File: config.mk
export PLATFORM = asap7
export DESIGN_NAME = cam_rgb565_unpacker
export DESIGN_NICKNAME = d
export VERILOG_FILES = /design/src/rtl/cam_rgb565_unpacker.sv
export SDC_FILE = /design/constraint.sdc
export NUM_CORES = 1
export LEC_CHECK = 0
export BUFFER_PORTS_ARGS = -buffer_cell BUFx2_ASAP7_75t_R
export CORE_MARGIN = 1.5
export CORE_UTILIZATION = 58
export CORNER = BC
export CTS_BUF_LIST = BUFx8_ASAP7_75t_R
export CTS_CLUSTER_DIAMETER = 8
export DETAILED_ROUTE_END_ITERATION = 8
export PLACE_DENSITY = 0.92
export SKIP_CTS_REPAIR_TIMING = 1
export SLEW_MARGIN = 20
export SYNTH_ARGS = -nofsm -noshare
export SYNTH_HDL_FRONTEND = slang
export SYNTH_SLANG_ARGS = --single-unit
File: constraint.sdc
# times in ps, capacitances in fF
create_clock -name clk -period 260 [get_ports clk]
set_input_delay 52 -clock clk [delete_from_list [all_inputs] [get_ports clk]]
set_output_delay 52 -clock clk [all_outputs]
set_load 5 [all_outputs]
File: src/rtl/cam_rgb565_unpacker.sv
// RGB565 camera byte stream to 8-bit RGB pixels with x/y position.
// Optional macro CAM_BITREPL_EN: bit-replication expansion (default zero-fill).
module cam_rgb565_unpacker #(
  parameter int IMG_WIDTH  = 640,
  parameter int IMG_HEIGHT = 480,
  parameter int XW         = 10,
  parameter int YW         = 9
) (
  input  logic          clk,
  input  logic          rst,
  input  logic [7:0]    cam_data_i,
  input  logic          cam_byte_vld_i,
  input  logic          cam_href_i,
  input  logic          cam_vsync_i,
  output logic [7:0]    red_o,
  output logic [7:0]    green_o,
  output logic [7:0]    blue_o,
  output logic          cam_done_o,
  output logic [XW-1:0] x_o,
  output logic [YW-1:0] y_o,
  output logic          frame_done_o,
  output logic          line_err_o
);

  typedef enum logic [1:0] {
    IDLE,
    VBLANK,
    ACTIVE
  } state_t;

  // counters carry one extra bit so they can hold IMG_WIDTH/IMG_HEIGHT
  localparam logic [XW:0] W_C = (XW+1)'(IMG_WIDTH);
  localparam logic [YW:0] H_C = (YW+1)'(IMG_HEIGHT);

  state_t      state_q, state_d;
  logic        href_q, vsync_q;
  logic        phase_q, phase_d;
  logic [7:0]  byte_q, byte_d;
  logic [XW:0] col_q, col_d;
  logic [YW:0] row_q, row_d;
  logic [7:0]  red_q, red_d;
  logic [7:0]  grn_q, grn_d;
  logic [7:0]  blu_q, blu_d;
  logic [XW-1:0] x_q, x_d;
  logic [YW-1:0] y_q, y_d;
  logic        done_q, done_d;
  logic        fd_q, fd_d;
  logic        err_q, err_d;

  logic        href_fall, vs_rise, byte_ok;
  logic [4:0]  r5, b5;
  logic [5:0]  g6;
  logic [7:0]  r8, g8, b8;

  assign href_fall = href_q & ~cam_href_i;
  assign vs_rise   = cam_vsync_i & ~vsync_q;
  assign byte_ok   = cam_byte_vld_i & cam_href_i;

  assign r5 = byte_q[7:3];
  assign g6 = {byte_q[2:0], cam_data_i[7:5]};
  assign b5 = cam_data_i[4:0];

`ifdef CAM_BITREPL_EN
  assign r8 = {r5, r5[4:2]};
  assign g8 = {g6, g6[5:4]};
  assign b8 = {b5, b5[4:2]};
`else
  assign r8 = {r5, 3'b000};
  assign g8 = {g6, 2'b00};
  assign b8 = {b5, 3'b000};
`endif

  // frame FSM, byte pairing, position tracking and error flag
  always_comb begin
    state_d = state_q;
    phase_d = phase_q;
    byte_d  = byte_q;
    col_d   = col_q;
    row_d   = row_q;
    red_d   = red_q;
    grn_d   = grn_q;
    blu_d   = blu_q;
    x_d     = x_q;
    y_d     = y_q;
    done_d  = 1'b0;
    fd_d    = 1'b0;
    err_d   = err_q;
    unique case (state_q)
      IDLE: begin
        if (cam_vsync_i) state_d = VBLANK;
      end
      VBLANK: begin
        if (!cam_vsync_i) begin
          state_d = ACTIVE;
          col_d   = '0;
          row_d   = '0;
          phase_d = 1'b0;
          err_d   = 1'b0;
        end
      end
      ACTIVE: begin
        if (vs_rise) begin
          state_d = VBLANK;
          fd_d    = 1'b1;
          phase_d = 1'b0;
          if (row_q < H_C) err_d = 1'b1;
        end else begin
          if (byte_ok) begin
            if (!phase_q) begin
              byte_d  = cam_data_i;
              phase_d = 1'b1;
            end else begin
              phase_d = 1'b0;
              if (col_q < W_C && row_q < H_C) begin
                red_d  = r8;
                grn_d  = g8;
                blu_d  = b8;
                x_d    = col_q[XW-1:0];
                y_d    = row_q[YW-1:0];
                done_d = 1'b1;
                col_d  = col_q + 1'b1;
              end else begin
                err_d = 1'b1;
              end
            end
          end
          if (href_fall) begin
            if (phase_q) err_d = 1'b1;
            if (col_q != W_C) err_d = 1'b1;
            phase_d = 1'b0;
            col_d   = '0;
            if (row_q < H_C) row_d = row_q + 1'b1;
          end
        end
      end
      default: state_d = IDLE;
    endcase
  end

  // state and output registers
  always_ff @(posedge clk) begin
    if (rst) begin
      state_q <= IDLE;
      href_q  <= 1'b0;
      vsync_q <= 1'b0;
      phase_q <= 1'b0;
      byte_q  <= '0;
      col_q   <= '0;
      row_q   <= '0;
      red_q   <= '0;
      grn_q   <= '0;
      blu_q   <= '0;
      x_q     <= '0;
      y_q     <= '0;
      done_q  <= 1'b0;
      fd_q    <= 1'b0;
      err_q   <= 1'b0;
    end else begin
      state_q <= state_d;
      href_q  <= cam_href_i;
      vsync_q <= cam_vsync_i;
      phase_q <= phase_d;
      byte_q  <= byte_d;
      col_q   <= col_d;
      row_q   <= row_d;
      red_q   <= red_d;
      grn_q   <= grn_d;
      blu_q   <= blu_d;
      x_q     <= x_d;
      y_q     <= y_d;
      done_q  <= done_d;
      fd_q    <= fd_d;
      err_q   <= err_d;
    end
  end

  assign red_o        = red_q;
  assign green_o      = grn_q;
  assign blue_o       = blu_q;
  assign x_o          = x_q;
  assign y_o          = y_q;
  assign cam_done_o   = done_q;
  assign frame_done_o = fd_q;
  assign line_err_o   = err_q;

endmodule

Yosys cells after proc, flatten, opt, wreduce, memory -nomap -nowiden
Cells that the tools add are included.
- bits in registers: 72
- RAM bits: 0
- memories kept: 0
- latch bits: 0
- logic and storage cells: 87
- memory bits (read-only): 0
- output and inout port bits: 46
- input bits: 13
- mux-type cells: 33
- $add $sub $neg: 2
- div/mod/pow operators: 0
- shift-type cells: 0
- eq/ne operators: 14
- magnitude comparators: 2
- reductions and logical operators: 12
- $mul: 0
- bitwise gates (word level): 9
- operators with widths (operator ; number):
    $mux 11 ; 6
    $mux 10 ; 4
    $pmux 11 s2 ; 1
    $pmux 10 s2 ; 1
    $mux 1 ; 15
    $ne 2x2->1 const B ; 6
    $ne 3x3->1 const B ; 4
    $add 11x1->11 const B ; 1
    $lt 11x10->1 const B ; 1
    $ne 11x10->1 const B ; 1
    $add 10x1->10 const B ; 1
    $lt 10x9->1 const B ; 1
    $reduce_and 5->1 ; 2
    $reduce_and 3->1 ; 3
    $mux 2 ; 3
    $not 1->1 ; 6
    $pmux 2 s3 ; 1
    $reduce_and 6->1 ; 1
    $reduce_or 5->1 ; 1
    $ne 4x4->1 const B ; 1
    $pmux 1 s2 ; 2
    $reduce_and 4->1 ; 1
    $and 1x1->1 ; 3
    $eq 2x1->1 const B ; 1
    other kinds (5) ; 5

Logic depth before layout (Yosys ltp)
Gate-level depths: netlist of the first run.
- depth after elaboration: 10
- gate-level depth with buffers: 7
- gate-level depth less buffers: 5

Worst setup path before layout of the first run
Ideal clock, no wire load.
- path kind: register to register
- from: register state_q[0]
- to: register byte_q[7]
- slack: 57.4 ps
- required time: 244.8 ps
- arrival time: 187.4 ps
- stages on the path, launching flop included: 8
- period minus slack after synthesis: 202.6 ps
- path buffers: 2
- setup time: 15.2 ps
- cells stage by stage: DFFHQNx1 > INVx1 > OR3x2 > OR3x1 > BUFx3 > BUFx3 > NAND2x1 > OA211x2
- cells in the longest elaborated chain, start to end: 2
- ends and longest elaborated chain (what ; line ; RTL):
    start, declared ; 35 ; state_t state_q, state_d;
    start signal, assigned ; 159 ; state_q <= state_d;
    $eq 2x2->1 ; 88 ; unique case (state_q)
    $reduce_and 4->1 (no line) ; -- ;
    end signal, assigned ; 163 ; byte_q <= byte_d;
    end, declared ; 38 ; logic [7:0] byte_q, byte_d;
Every way passes these cells.
A chain may end at the register's enable or synchronous reset.

Worst setup path after layout of the first run
- from: register row_q[6]
- to: register blu_q[4] (netlist: blue_o[4])
- cells in the longest elaborated chain, start to end: 3
- ends and longest elaborated chain (what ; line ; RTL):
    start, declared ; 40 ; logic [YW:0] row_q, row_d;
    start signal, assigned ; 165 ; row_q <= row_d;
    $lt 10x9->1 ; 114 ; if (col_q < W_C && row_q < H_C) begin
    $logic_and 1x1->1 ; 114 ;
    $reduce_and 5->1 (no line) ; -- ;
    end signal, assigned ; 168 ; blu_q <= blu_d;
    end, declared ; 43 ; logic [7:0] blu_q, blu_d;
Every way passes these cells.

==> metrics.cfg, run 1 <==
[timing]
setup_ws_ps = 46.2
fin_skew_ps = 1.92
rsz0062_at_grt = false
setup_violations = 0
finalMaxSlewViolations = 0
fin_crit_ps = 214
finalCritPeriodShare_pct = 82.2
slew_headroom_pct = 77.3
final.setup.tns_ps = 0
hold_viol = 0
worstMarginPinSlew_ps = 72.5
max_freq_mhz = 4680

[grt]
grt_start_max_net_pins = 46
grt_first_pass_wirelength_um = 1300
grt_pass1_vias = 2849
grt-ovfl-total = 0
grt_usage_pct = 7.01

[die]
die_w_um = 12.0
coreArea_um2 = 77.0
row_count = 32
dieArea_um2 = 143
die_h_um = 12.0
start_util_pct = 60.5
pin_count = 59

[drt]
detail_route.wl_per_cell_um = 1.71
via_per_inst = 6.80
wirelength_um = 805
vias = 3196
drt.antenna.violating_nets = 0
drtIter0Drc = 117
drtPass1Iterations = 4
route.detailed.drc = 0

[synth]
syn_inst = 354
synth_simple_gate_area_share_pct = 20.6
synth_comb_area_leader = compound AO/OA/AOI/OAI gates
synth_compound_area_share_pct = 23.8
synthAdderAreaFrac_pct = 0
yosys.area.top_type = DFFHQNx1
yosysUniqueCellTypes = 31
synthArstFlopShare_pct = 0
avgSynthCellArea_um2 = 0.132
synth_top_area_share_pct = 45.1
synth_most_common_cell = DFFHQNx1
yosysWarnings = 1
yosys-top-cells-area = DFFHQNx1, OA211x2, NAND2x1
synth_common_cells = DFFHQNx1, INVx1, OA211x2
synth-seq-cells = 72
seq_area_frac_synth_pct = 45.1
synthFlopType = DFFHQNx1
synth_area_um2 = 46.6
synthXorXnorAreaFrac_pct = 0.344

[pwr]
clock_power_share_pct = 42.9
power.switching_w = 0.000178
ir_drop_mv = 4.02
combPwrFrac_pct = 4.6
p_leak_nw = 35.3
power.density_nw_per_um2 = 15200
swShare_pct = 22.0
pwr-share-seq_pct = 52.6
internal-power_w = 0.000629

[final_layout]
fillers = 347
fin_nets = 414
drive_gt1_share_pct = 38.2
synthToLayoutAreaGrowth_pct = 13.7
diodes = 0

[placed_design]
port_buffers = 50
routabilityCongestion = 0.524
dp_hpwl_um = 603
place_ws_ps = 34.2

[clock_tree]
clockBufferDepth = 2
clk_pin_slew_ps = 11
cts_tree = built
worstSkewPairLatency_ps = 40
numCtsBuffers = 9
cts_sinks = 72
h-tree-depth = 3
cts-root-buf = BUFx8

[worst_setup_path]
startpoint_type = flop
crit_path_max_fanout = 13
crit_path_end_kind = flop
arrival_ps = 247
path_class = reg -> reg
cp.required_ps = 293

[outcome]
status = finished clean

[worst_hold_path]
hold_path_class = in -> reg

[job]
maxCapViolCount = 0

==> metrics by stage <==
stage / cells / utilization (%) / hold slack, ps / total power [W] / area, µm²
5_1_grt: 470 / 68.8 / 26.2 / 0.000821 / 53.0
3_5_place_dp: 454 / 66.0 / 40.1 / 0.000474 / 50.8
4_1_cts: 470 / 68.8 / 26.8 / 0.000807 / 53.0
3_3_place_gp: 454 / 66.0 / 40.5 / 0.000473 / 50.8
6_report: 470 / 68.8 / 27.3 / 0.000807 / 53.0
2_1_floorplan: 361 / - / 38.2 / 0.000469 / 46.9
==> metal layers <==
layer | vias to the layer above | wire, µm | global-route usage, %
M6 | 0 | 0 | 0
M7 | - | 0 | 0
M3 | 183 | 366 | 13.1
M5 | 0 | 30 | 2.65
M4 | 39 | 87 | 2.63
M1 | 1273 | - | -
M2 | 1701 | 321 | 16.0
==> critical path, cell delays in order, from the launching register on <==
cell and delay, ps:
DFFHQNx1 48, OR4x2 40, AND4x2 23, NAND3x1 33
BUFx6f 25, OR2x2 16, OA211x2 19
==> kinds of logic after synthesis <==
family,count (synthesis)
buf+inv,82
simple gates,106
other cells,1
flops,72
compound gates,92
xor+xnor,1
==> worst paths after layout <==
| check | slack, ps | cells after the start | end | from |
|---|---|---|---|---|
| worst min-delay path | 27 | 2 | row_q[0] | rst |
| worst max register to register | 46 | 6 | blue_o[4] | row_q[6] |
| worst max-delay path | 46 | 6 | blue_o[4] | row_q[6] |
| worst min register to register | 41 | 1 | col_q[10] | col_q[10] |
==> power groups by stage <==
| stage | combinational, W | sequential (W) | clock (W) |
|---|---|---|---|
| after floorplan | 0.0000321 | 0.000437 | 0 |
| after global placement | 0.0000362 | 0.000437 | 0 |
| after detailed placement | 0.0000365 | 0.000437 | 0 |
| after CTS | 0.0000367 | 0.000424 | 0.000346 |
| after global routing | 0.0000385 | 0.000424 | 0.000358 |
| final | 0.0000369 | 0.000424 | 0.000346 |
==> flip-flops by register name, summed over array words and instances, names as in the netlist <==
signal and flops:
vsync_q 1, x_o 10, green_o 6, blue_o 5
red_o 5, row_q 10, href_q 1, col_q 11
phase_q 1, cam_done_o 1, byte_q 8, frame_done_o 1
y_o 9, line_err_o 1, state_q 2
==> area by class of cell <==
cell class              count  area, µm²  share of cell area [%]
flip-flops and latches     72       21.0                    39.6
multi-input cells         199       20.9                    39.4
repair buffers             55       4.26                    8.04
inverters                  56       2.45                    4.62
clock buffers              11       1.92                    3.63
well taps                  64       1.87                    3.52
tie cells                   8      0.350                   0.660
clock inverters             5      0.277                   0.523
==> layout by cell type (no fill, tap or decap), drive strengths merged <==
cell type  netlist  final
BUF             26     66
NAND3            1      1
TIELO            1      8
AND4             3      3
DFFHQN          72     72
AOI221           1      1
XNOR2            1      1
AND5             2      2
OA211           52     52
NOR2             8      8
AO211            2      2
AO31             2      2
OR4              4      4
INV             56     61
AND3            10     10
AO21            13     13
AOI21            7      7
OR2             12     12
AO221            1      1
NAND2           43     43
OR5              2      2
OR3             12     12
AOI211           4      4
OA21             5      5
OAI21            5      5
AND2             9      9
Power figures use the tool's default switching activity.
==> inputs of run 2 (changes only) <==
clock period = 205 ps   (was 260 ps; I/O delays follow)
==> metrics.cfg, run 2 (synthesized netlist as in run 1, its figures left out) <==
[final_layout]
layout_commonest_cell = DFFHQNx1  ; unchanged
synthToLayoutAreaGrowth_pct = 16.6  ; was 13.7%
final_cell_mix = DFFHQNx1, INVx1, OA211x2  ; unchanged
drive_gt1_share_pct = 40.6  ; was 38.2%
top_register = col_q  ; unchanged
diodes = 0  ; unchanged
fillers = 345  ; was 347
fin_nets = 430  ; was 414
fin_util_pct = 70.6  ; was 68.8%
largest_register_ffs = 11  ; unchanged
finalNonFillerCells = 485  ; was 470

[pwr]
internal-power_w = 0.000780  ; was 0.000629 W
ir_drop_mv = 5.38  ; was 4.02 mV
pwr-share-seq_pct = 53.5  ; was 52.6%
power.density_nw_per_um2 = 18500  ; was 15200 nW/µm²
finalPower_w = 0.00100  ; was 0.000807 W
swShare_pct = 22.4  ; was 22.0%
combPwrFrac_pct = 5.1  ; was 4.6%
power.switching_w = 0.000225  ; was 0.000178 W
clock_power_share_pct = 41.4  ; was 42.9%
p_leak_nw = 37.7  ; was 35.3 nW

[die]
coreArea_um2 = 77.0  ; unchanged
start_util_pct = 60.5  ; unchanged
die_h_um = 12.0  ; unchanged
dieArea_um2 = 143  ; unchanged
die_w_um = 12.0  ; unchanged
pin_count = 59  ; unchanged
row_count = 32  ; unchanged

[drt]
wirelength_um = 831  ; was 805 µm
drtPass1Iterations = 4  ; unchanged
route.detailed.drc = 0  ; unchanged
drtIter0Drc = 140  ; was 117
vias = 3210  ; was 3196
drt.antenna.violating_nets = 0  ; unchanged
wl_m2_um = 325  ; was 321 µm
via_per_inst = 6.62  ; was 6.80
wl_m3_um = 392  ; was 366 µm
dr_wl_m4_um = 88  ; was 87 µm
detail_route.wl_per_cell_um = 1.71  ; about the same

[worst_setup_path]
path_class = reg -> reg  ; unchanged
arrival_ps = 232  ; was 247 ps
cp.required_ps = 243  ; was 293 ps
path_cells = OR4x2 -> AND4x2 -> AND3x1 -> BUFx3 -> NAND2x1 -> OA211x2  ; was OR4x2 -> AND4x2 -> NAND3x1 -> BUFx6f -> OR2x2 -> OA211x2
slowest_stage = DFFHQNx1  ; unchanged
slowest_delay_ps = 42  ; was 48 ps
critPathTopFamily = simple AND/OR/NAND/NOR gates  ; unchanged
startpoint_type = flop  ; unchanged
crit_path_max_fanout = 19  ; was 13
cp_num_buf_inv = 1  ; unchanged
crit_path_end_kind = flop  ; unchanged

[grt]
grt-ovfl-total = 0  ; unchanged
grt_pass1_vias = 2977  ; was 2849
grt_start_max_net_pins = 45  ; was 46
grt_usage_pct = 7.35  ; was 7.01%
grt_first_pass_wirelength_um = 1360  ; was 1300 µm

[clock_tree]
clockBufferDepth = 2  ; unchanged
worstSkewPairLatency_ps = 40  ; about the same
cts_sinks = 72  ; unchanged
numCtsBuffers = 9  ; unchanged
clk_pin_slew_ps = 12  ; was 11 ps
h-tree-depth = 3  ; unchanged
cts-root-buf = BUFx8  ; unchanged
cts_tree = built  ; unchanged

[placed_design]
dp_cells = 470  ; was 454
dp_hpwl_um = 632  ; was 603 µm
port_buffers = 50  ; unchanged
routabilityCongestion = 0.526  ; was 0.524
place_ws_ps = 4.76  ; was 34.2 ps

[worst_hold_path]
hold_path_class = in -> reg  ; unchanged

[timing]
max_freq_mhz = 5130  ; was 4680 MHz
fin_crit_ps = 195  ; was 214 ps
worstMarginPinSlew_ps = 51.2  ; was 72.5 ps
rsz0062_at_grt = false  ; unchanged
setup_ws_ps = 10.1  ; was 46.2 ps
slew_headroom_pct = 84.0  ; was 77.3%
hold_viol = 0  ; unchanged
finalCritPeriodShare_pct = 95.1  ; was 82.2%
fin_skew_ps = 2.42  ; was 1.92 ps
finalMaxSlewViolations = 0  ; unchanged
final.setup.tns_ps = 0  ; unchanged
setup_violations = 0  ; unchanged

[outcome]
status = finished clean  ; unchanged

[job]
maxCapViolCount = 0  ; unchanged

run 2: changes by cell type in the layout (fill, tap and decap cells not counted):
cell	before	now
BUFx3	2	16
BUFx6f	3	5
BUFx8	11	10
INVx1	58	57
INVx2	2	3
run 2: layout make-up:
class / instances / area (µm²) / area share [%]
clock inverters: 5 / 0.292 / 0.537
repair buffers: 71 / 5.77 / 10.6
flip-flops and latches: 72 / 21.0 / 38.6
multi-input cells: 199 / 20.9 / 38.4
well taps: 64 / 1.87 / 3.43
tie cells: 8 / 0.350 / 0.644
inverters: 56 / 2.45 / 4.51
clock buffers: 10 / 1.75 / 3.22
run 2: worst register-to-register path: stages, from the launching register on:
cell and delay (ps):
DFFHQNx1 42, OR4x2 20, AND4x2 36, AND3x1 27
BUFx3 29, NAND2x1 14, OA211x2 26
run 2: per-stage QoR:
stage | instance area (µm²) | hold WS, ps
2_1_floorplan | 46.9 | 38.2
6_report | 54.3 | 17.3
4_1_cts | 54.3 | 16.7
3_3_place_gp | 52.3 | 40.7
3_5_place_dp | 52.3 | 40.7
5_1_grt | 54.3 | 16.6
run 2: final timing paths:
check	depth (start not counted)	slack, ps	to	start
max	6	10	red_o[3]	row_q[7]
min	2	17	row_q[0]	rst
max reg2reg	6	10	red_o[3]	row_q[7]
min reg2reg	1	41	col_q[10]	col_q[10]
run 2: metal layers:
metal / GRT usage, % / vias up / part of all wire, %
M7: 0 / - / 0
M4: 2.20 / 38 / 11
M1: - / 1304 / -
M3: 14.2 / 195 / 47
M5: 2.42 / 0 / 3.1
M6: 0 / 0 / 0
M2: 17.1 / 1673 / 39
run 2: power by group through the flow:
stage	logic (W)	registers [W]	clock network, W
2_1_floorplan	0.0000407	0.000554	0
4_1_cts	0.0000509	0.000538	0.000418
6_report	0.0000511	0.000537	0.000417
3_5_place_dp	0.0000506	0.000554	0
3_3_place_gp	0.0000500	0.000554	0
5_1_grt	0.0000536	0.000537	0.000436
